<file path="config.mk">
export PLATFORM = asap7
export DESIGN_NAME = alu
export DESIGN_NICKNAME = d
export VERILOG_FILES = /design/src/rtl/alu_pkg.sv /design/src/rtl/alu_self_test_alu.sv
export SDC_FILE = /design/constraint.sdc
export NUM_CORES = 1
export LEC_CHECK = 0
export BUFFER_PORTS_ARGS = -buffer_cell BUFx3_ASAP7_75t_R
export CELL_PAD_IN_SITES_DETAIL_PLACEMENT = 1
export CELL_PAD_IN_SITES_GLOBAL_PLACEMENT = 1
export CORE_UTILIZATION = 50
export CORNER = WC
export DETAILED_ROUTE_END_ITERATION = 16
export PLACE_DENSITY_LB_ADDON = 0.25
export REMOVE_ABC_BUFFERS = 1
export SLEW_MARGIN = 5
export SYNTH_ARGS = -nofsm -noshare
export SYNTH_HDL_FRONTEND = slang
export SYNTH_SLANG_ARGS = --single-unit
</file>
<file path="constraint.sdc">
# times in ps, capacitances in fF
create_clock -name clk -period 930 [get_ports clk]
set_input_delay 93 -clock clk [delete_from_list [all_inputs] [get_ports clk]]
set_output_delay 93 -clock clk [all_outputs]
set_load 0.5 [all_outputs]
</file>
<file path="src/rtl/alu_pkg.sv">
// Shared ALU types: data width, op encoding and the test-vector record.
package alu_pkg;

    localparam int unsigned WIDTH       = 16;
    localparam int unsigned NUM_VECTORS = 16;
    localparam int unsigned IDX_W       = $clog2(NUM_VECTORS);

    typedef enum logic [2:0] {
        OP_ADD    = 3'd0,
        OP_SUB    = 3'd1,
        OP_AND    = 3'd2,
        OP_OR     = 3'd3,
        OP_XOR    = 3'd4,
        OP_SHL    = 3'd5,
        OP_SHR    = 3'd6,
        OP_PASS_B = 3'd7
    } alu_op_t;

    typedef struct packed {
        alu_op_t          op;
        logic [WIDTH-1:0] a;
        logic [WIDTH-1:0] b;
        logic [WIDTH-1:0] y;
        logic             c;
    } alu_vec_t;

endpackage

</file>
<file path="src/rtl/alu_self_test_alu.sv">
// 16-bit ALU with a registered {y, c} output; carry is the borrow for SUB.
module alu
    import alu_pkg::*;
(
    input  logic             clk,
    input  alu_op_t          op,
    input  logic [WIDTH-1:0] a,
    input  logic [WIDTH-1:0] b,
    output logic [WIDTH-1:0] y,
    output logic             c
);

    logic [WIDTH:0]   res_c;
    logic [WIDTH-1:0] y_q = '0;
    logic             c_q = 1'b0;

    // Combinational result with carry/borrow in the top bit.
    always_comb begin
        res_c = '0;
        case (op)
            OP_ADD:    res_c = {1'b0, a} + {1'b0, b};
            OP_SUB:    res_c = {1'b0, a} - {1'b0, b};
            OP_AND:    res_c = {1'b0, a & b};
            OP_OR:     res_c = {1'b0, a | b};
            OP_XOR:    res_c = {1'b0, a ^ b};
            OP_SHL:    res_c = {1'b0, a << b[3:0]};
            OP_SHR:    res_c = {1'b0, a >> b[3:0]};
            OP_PASS_B: res_c = {1'b0, b};
            default:   res_c = '0;
        endcase
    end

    // Output register.
    always_ff @(posedge clk) begin
        y_q <= res_c[WIDTH-1:0];
        c_q <= res_c[WIDTH];
    end

    assign y = y_q;
    assign c = c_q;

endmodule

</file>
==> results of run 1 <==
-- cell usage in the layout (no fill, tap or decap), types with 5 or more instances in the layout --
cell type  instances
AND2x2            55
AO31x2             6
MAJx2             24
OR2x2             14
NOR2x1            29
NAND2x1           23
XNOR2x2           22
OR3x1             14
AND4x1             6
INVx1             49
OA211x2           14
OR4x1             11
DFFHQNx1          17
OAI21x1            5
AO221x1           32
BUFx2              6
BUFx3             52
AO32x1            23
OA21x2            13
XOR2x2            25
AOI21x1           13
AND3x1            15
AO21x1            68
-- metrics by stage --
stage | utilization, % | power [W] | area (µm²) | setup slack, ps
4_1_cts | 54.6 | 0.000105 | 65.2 | 257
5_1_grt | 54.6 | 0.000110 | 65.2 | 235
3_5_place_dp | 54.3 | 0.0000942 | 64.9 | 171
3_3_place_gp | 54.3 | 0.0000934 | 64.9 | 183
6_report | 54.6 | 0.000106 | 65.2 | 247
2_1_floorplan | - | 0.0000735 | 57.6 | 305
-- layout make-up --
class                   instances  area [µm²]  area share, %
well taps                      80        2.33           3.58
multi-input cells             444        50.5           77.3
inverters                      50        2.20           3.37
repair buffers                 57        4.91           7.53
clock buffers                   4       0.379          0.581
flip-flops and latches         17        4.96           7.60
-- where the power goes --
part | internal (W) | switching, W | leakage, nW | total [W]
registers | 0.0000210 | 0.000000974 | 51.3 | 0.0000220
clock network | 0.00000538 | 0.00000647 | 5.89 | 0.0000119
logic | 0.0000377 | 0.0000339 | 622 | 0.0000722
-- tightest hold or removal path: cells and delay by family --
family                 cells  cell delay (ps)
buffers and inverters      1               48
and+or+nand+nor            2               50
-- worst paths after layout --
check                 startpoint    end  cells past startpoint  slack [ps]
worst max-delay path       op[0]  y[10]                     12         247
worst min-delay path       op[2]   y[6]                      3          98
-- cells by family (layout without fill, tap and decap cells) --
family	Yosys count	count (layout)	share of synthesized area (%)
AND/OR/NAND/NOR	175	175	25.8
flip-flops	17	17	8.00
XOR/XNOR	49	49	12.7
AO/OA/AOI/OAI	195	195	37.5
adder cells (fa/ha/maj)	25	25	5.41
buffers and inverters	106	111	10.5
-- routing by layer --
metal / wire length (µm) / vias up / share of wire (%) / track usage, %
M2: 651 / 3045 / 38 / 29.1
M1: - / 2050 / - / -
M6: 0 / 0 / 0 / 0
M5: 40 / 2 / 2.3 / 2.54
M4: 211 / 38 / 12 / 2.19
M3: 831 / 406 / 48 / 23.6
M7: 0 / - / 0 / 0
-- state kept, by name (all words and copies together), names as in the netlist --
| register | flops |
|---|---|
| c | 1 |
| y | 16 |
==> impl_metrics.yaml, run 1 <==
layout:
  final_cells: 652
  final.fill_count: 953
  diodes: 0
  nets: 610
  drive_above_1_share_pct: 43.4
  area_growth_pct: 5.32
power:
  ir_drop_mv: 0.777
  leakage_nw: 679
  powerDensity_mw_per_mm2: 1630
critical_path:
  crit_path_end_kind: "register"
  critPathTopFamily: "compound AO/OA/AOI/OAI gates"
  startpoint_type: "input pin"
  timing.critical_path.buf_inv: 3
  slowest_delay_ps: 73
  path_class: "input pin to register"
  cpMostUsedCell: "MAJx2"
  cp_max_fo: 28
  critPathArrivalTime_ps: 739
  path_cells: "BUFx3, INVx2, OA31x2, XNOR2x2, FAx1, INVx1, MAJx2, MAJx2, AO32x1, AO21x1, XOR2x2, AO221x1"
  required_ps: 986
  slowest_stage: "INVx2"
floorplanning:
  ios: 53
  die_w_um: 13.1
  dieArea_um2: 172
  rows: 40
  die_h_um: 13.1
  core_um2: 120
  initial_core_util_pct: 51.8
cts:
  clk_pin_slew_ps: 35
  cts_tree: "built"
  cts_resized: 0
  cts.path.max_buffers: 2
  cts_made_buffers: 3
  cts_setup_buffers: 0
  cts-root-buf: "BUFx4"
  htreeDepth: 1
  holdBufCountCts: 0
  clock-sinks: 17
grt:
  grt_pass1_vias: 5025
  grt_pass1_wl_um: 2680
  track_usage_pct: 11.9
  grt-ovfl-total: 0
  grt_max_degree: 47
synth:
  synth_async_sr_flop_share_pct: 0
  synth_most_common_cell: "AO21x1"
  syn_inst: 567
  synth_area_per_cell_um2: 0.109
  ys_ff_latch: 17
  synth_top_cell_area_share_pct: 9.60
  ys_warn_count: 1
  synthFlopType: "DFFHQNx1"
  synth.yosys.seq_area_share_pct: 8.00
  synth_cell_type_count: 39
  ys_top_cells_by_area: "AO21x1 (9.6%), DFFHQNx1 (8.0%), AND2x2 (7.8%)"
  synth.top_cells.by_count: "AO21x1 (68), AND2x2 (55), BUFx2 (51), INVx1 (49), AO221x1 (32)"
  yosysTopAreaCell: "AO21x1"
  synthesis.area_um2: 62.0
sta:
  tightest_slew_ps: 247
  finalCritPeriodShare_pct: 73.4
  fin_tns_setup_ps: 0
  final_hold_viol_count: 0
  fmax_ghz: 1.46
  finalSetupViolations: 0
  hold_ws_ps: 97.7
  fin_crit_ps: 683
  relSlewSlack_pct: 22.7
  maxSlewViolCount: 0
  rsz0062_at_grt: "no"
route:
  drc: 0
  first_iter_violations: 125
  wl_um: 1730
  vias: 5541
  antenna_left: 0
  drtPass1Iterations: 4
  wl_per_cell_um: 2.66
  via_per_inst: 8.50
placement:
  place_inst: 648
  portBuffers: 52
  hpwl_um: 1350
  gp_congestion: 0.602
worst_hold_path:
  worstHoldPathType: "input pin to register"
run:
  cap_violations: 0
run_status:
  status: "finished, final reports clean"
(Power assumes the default switching activity.)
==> inputs of run 2 (changes only) <==
Settings changed: CORE_UTILIZATION 50 to 47.
Clock period 930 ps to 680 ps, I/O delays scaled along.
==> run 2 against run 1 <==
  * Utilization decreased by 3.4 points
  * Sequential share of layout area decreased by 0.14 points
  * Critical path depth fell by 2
  * Flip-flop and latch count unchanged
  * Routed wire length increased by 1.2%
  * Clock power is 32% higher
  * Worst setup slack lost 130 ps
  * Clock-buffer cell count is the same
  * Power rose by 37%
  * Global-route usage is 0.25 points lower
  * Critical endpoint is now y[13]
  * Largest cell class unchanged
==> impl_metrics.yaml, run 2 (synthesized netlist as in run 1, its figures left out) <==
critical_path:
  slowest_delay_ps: 123
  cp_max_fo: 11
  startpoint_type: "input pin"
  slowest_stage: "OR5x1"
  path_cells: "BUFx3, OR5x1, OR5x1, OA211x2, XNOR2x2, AND2x2, AO21x1, AO21x1, XOR2x2, AO221x1"
  crit_path_end_kind: "register"
  critPathArrivalTime_ps: 617
  required_ps: 735
  path_class: "input pin to register"
cts:
  cts_tree: "built"
  cts_resized: 0
  cts.path.max_buffers: 2
  cts_made_buffers: 3
  clk_pin_slew_ps: 33
  htreeDepth: 1
  holdBufCountCts: 0
  cts_setup_buffers: 0
  cts-root-buf: "BUFx4"
  clock-sinks: 17
sta:
  rsz0062_at_grt: "no"
  fin_crit_ps: 562
  maxSlewViolCount: 0
  relSlewSlack_pct: 27.2
  fmax_ghz: 1.78
  finalCritPeriodShare_pct: 82.6
  finalSetupViolations: 0
  tightest_slew_ps: 233
  final_hold_viol_count: 0
  fin_tns_setup_ps: 0
route:
  drtPass1Iterations: 4
  wl_per_cell_um: 2.62
  wl_m3_um: 872
  antenna_left: 0
  wl_um: 1760
  m2Wirelength_um: 664
  vias: 5555
  dr_wl_m4_um: 172
  drc: 0
  first_iter_violations: 154
  via_per_inst: 8.30
power:
  power_w: 0.000145
  ir_drop_mv: 0.795
  seqPwrFrac_pct: 20.6
  leakage_nw: 696
  swShare_pct: 38.6
  pwr-share-clk_pct: 10.8
  switching_power_w: 0.0000560
  powerDensity_mw_per_mm2: 2180
  combPwrFrac_pct: 68.6
  p_int_w: 0.0000884
grt:
  grt_pass1_vias: 5153
  grt-ovfl-total: 0
  grt_max_degree: 39
  track_usage_pct: 11.6
  grt_pass1_wl_um: 2680
floorplanning:
  die_w_um: 13.5
  die_h_um: 13.5
  ios: 53
  rows: 42
  dieArea_um2: 182
  initial_core_util_pct: 47.7
  core_um2: 130
layout:
  drive_above_1_share_pct: 44.6
  diodes: 0
  nets: 623
  area_growth_pct: 7.27
  final_common_cell: "AO21x1"
  largest_reg_flops: 16
  layout_common_cells: "AO21x1 (68), AND2x2 (55), BUFx3 (54), INVx1 (49), AO221x1 (32)"
  final.fill_count: 1014
placement:
  gp_congestion: 0.616
  hpwl_um: 1410
  portBuffers: 52
run_status:
  status: "finished, final reports clean"
worst_hold_path:
  worstHoldPathType: "input pin to register"
run:
  cap_violations: 0
run 2: layer usage:
layer  vias to the layer above  GRT usage (%)  share of wire, %
M3                         363           24.3                50
M2                        3067           27.5                38
M5                           0           2.79               2.6
M6                           0              0                 0
M1                        2077              -                 -
M4                          48           1.46               9.8
M7                           -              0                 0
run 2: final cells by class:
cell class                 count  area (µm²)  area share, %
clock buffer                   4       0.379          0.570
inverter                      50        2.20           3.31
multi-input combinational    444        50.5           75.9
sequential                    17        4.96           7.46
tap                           84        2.45           3.69
timing repair buffer          70        6.01           9.04
run 2: metrics by stage:
step | setup WS, ps | utilization (%) | instance area, µm² | instances | hold WS, ps
after floorplan | 80.2 | - | 57.6 | 511 | 80.1
after global placement | 39.4 | 50.9 | 66.1 | 665 | 166
after detailed placement | 35.7 | 50.9 | 66.1 | 665 | 170
after CTS | 121 | 51.2 | 66.5 | 669 | 84.3
after global routing | 110 | 51.2 | 66.5 | 669 | 87.7
final | 118 | 51.2 | 66.5 | 669 | 86.0
run 2: power groups by stage:
| stage | Clock, W | Sequential (W) | Combinational [W] |
|---|---|---|---|
| floorplan | 0 | 0.0000305 | 0.0000698 |
| global placement | 0 | 0.0000307 | 0.0000980 |
| detailed placement | 0 | 0.0000308 | 0.0000988 |
| CTS | 0.0000157 | 0.0000300 | 0.0000990 |
| global route | 0.0000163 | 0.0000302 | 0.000104 |
| finish | 0.0000157 | 0.0000299 | 0.0000995 |
run 2: final timing paths:
path                  slack [ps]  endpoint   from  depth (start not counted)
worst max-delay path         118     y[13]   b[0]                         10
worst min-delay path          86         c  a[15]                          4
run 2: worst max-delay path, delay by kind of cell:
kind	cells	cell delay [ps]
AND/OR/NAND/NOR	3	240
AO/OA/AOI/OAI	4	172
XOR/XNOR	2	98
buffers and inverters	1	33
==> inputs of run 3 (changes only) <==
Settings changed: CORE_UTILIZATION 47 to 42.
Clock period 680 ps to 500 ps, I/O delays scaled along.
==> run 3 against run 2 <==
  * The flow now finishes with violations (setup timing)
  * Non-clock buffer count grew 100
  * Global-route usage increased by 0.067 points
  * Utilization rose by 0.99 points
  * Critical path depth is 1 higher
  * Critical endpoint unchanged
  * Largest power group unchanged
==> impl_metrics.yaml, run 3 (synthesized netlist as in run 1, its figures left out) <==
grt:
  grt-ovfl-total: 0
  grt_pass1_vias: 5698
  grt_pass1_wl_um: 2950
  track_usage_pct: 11.7
  grt_max_degree: 32
route:
  vias: 6032
  first_iter_violations: 130
  via_per_inst: 7.80
  wl_um: 1920
  drtPass1Iterations: 4
  drc: 0
  antenna_left: 0
  wl_per_cell_um: 2.48
sta:
  tightest_slew_ps: 194
  fin_crit_ps: 509
  finalCritPeriodShare_pct: 102
  fin_tns_setup_ps: -29.6
  relSlewSlack_pct: 39.3
  worst_slack_ps: -9.46
  finalSetupViolations: 6
  final_hold_viol_count: 0
  fmax_ghz: 1.96
  maxSlewViolCount: 0
  rsz0062_at_grt: "yes"
run_status:
  violations: "setup timing"
  status: "finished, violations left"
cts:
  clock-sinks: 17
  holdBufCountCts: 0
  cts.path.max_buffers: 2
  htreeDepth: 1
  cts_made_buffers: 3
  clk_pin_slew_ps: 35
  cts-root-buf: "BUFx4"
  cts_tree: "built"
power:
  leakage_nw: 834
  ir_drop_mv: 0.864
  power_w: 0.000221
  powerDensity_mw_per_mm2: 2940
placement:
  hpwl_um: 1570
  gp_congestion: 0.605
  place_area_um2: 73.6
  dp_slack_ps: -99.3
  portBuffers: 52
floorplanning:
  die_h_um: 14.1
  ios: 53
  core_um2: 144
  dieArea_um2: 200
  initial_core_util_pct: 43.1
  rows: 44
  die_w_um: 14.1
layout:
  nets: 723
  drive_above_1_share_pct: 52.7
  design_area_um2: 75.0
  largest_reg_flops: 16
  final_core_util_pct: 52.2
  layout_common_cells: "BUFx2 (88), BUFx3 (74), AO21x1 (68), AND2x2 (55), INVx1 (49)"
  diodes: 0
  area_growth_pct: 21.0
  final_common_cell: "BUFx2"
worst_hold_path:
  whs_path_depth: 4
  min-delay-start: "a[15]"
  worstHoldPathType: "input pin to register"
  hold_path_end: "c"
critical_path:
  cp_max_fo: 6
  crit_path_end_kind: "register"
  slowest_delay_ps: 90
  path_cells: "BUFx12f, OR5x1, BUFx6f, OR5x1, OA211x2, XNOR2x2, AND2x2, AO21x1, AO21x1, XOR2x2, AO221x1"
  startpoint_type: "input pin"
  critPathTopFamily: "simple AND/OR/NAND/NOR gates"
  timing.critical_path.buf_inv: 2
  required_ps: 556
  critPathArrivalTime_ps: 566
  path_class: "input pin to register"
  slowest_stage: "OR5x1"
run:
  cap_violations: 0
-- run 3: per-stage QoR --
step	hold slack, ps	instances
2_1_floorplan	62.1	511
3_3_place_gp	145	764
3_5_place_dp	149	764
4_1_cts	62.4	773
5_1_grt	63.4	773
6_report	62.9	773
-- run 3: where the power goes --
group          switching, W  internal, W  total (W)  leakage [nW]
Combinational     0.0000679    0.0000847   0.000153           774
Sequential       0.00000151    0.0000391  0.0000406          51.3
Clock             0.0000118    0.0000150  0.0000268          9.19
-- run 3: how the worst max path moves through the flow --
stage / cells past startpoint / to / start / slack [ps]
finish: 11 / y[13] / b[0] / -9
global route: 11 / y[12] / b[0] / -15
CTS: 11 / y[12] / b[0] / -6
detailed placement: 11 / y[13] / b[0] / -99
global placement: 11 / y[13] / b[0] / -94
floorplan: 11 / y[10] / op[0] / -82
-- run 3: timing repair --
action | 4_1_cts | 5_1_grt
setup endpoints to repair | 8 | 9
pin swaps | 18 | 13
cloned | 1 | 0
setup buffers | 4 | 0
resized for setup | 6 | 11
-- run 3: routing by layer --
layer,global-route usage (%),up-vias,wire [µm]
M7,0,-,0
M6,0,0,0
M5,1.93,0,40
M4,1.97,37,213
M3,25.0,416,960
M2,27.2,3303,700
M1,-,2276,-
-- run 3: cell type report --
type	instances	area, µm²
well taps	88	2.57
clock buffers	4	0.510
fillers	1116	68.7
flip-flops and latches	17	4.96
multi-input cells	444	50.5
repair buffers	170	14.3
inverters	50	2.23
-- run 3: tightest hold or removal path, stage by stage --
cell and delay [ps]:
BUFx3 31, MAJx2 41, AOI211x1 14, AO21x1 27
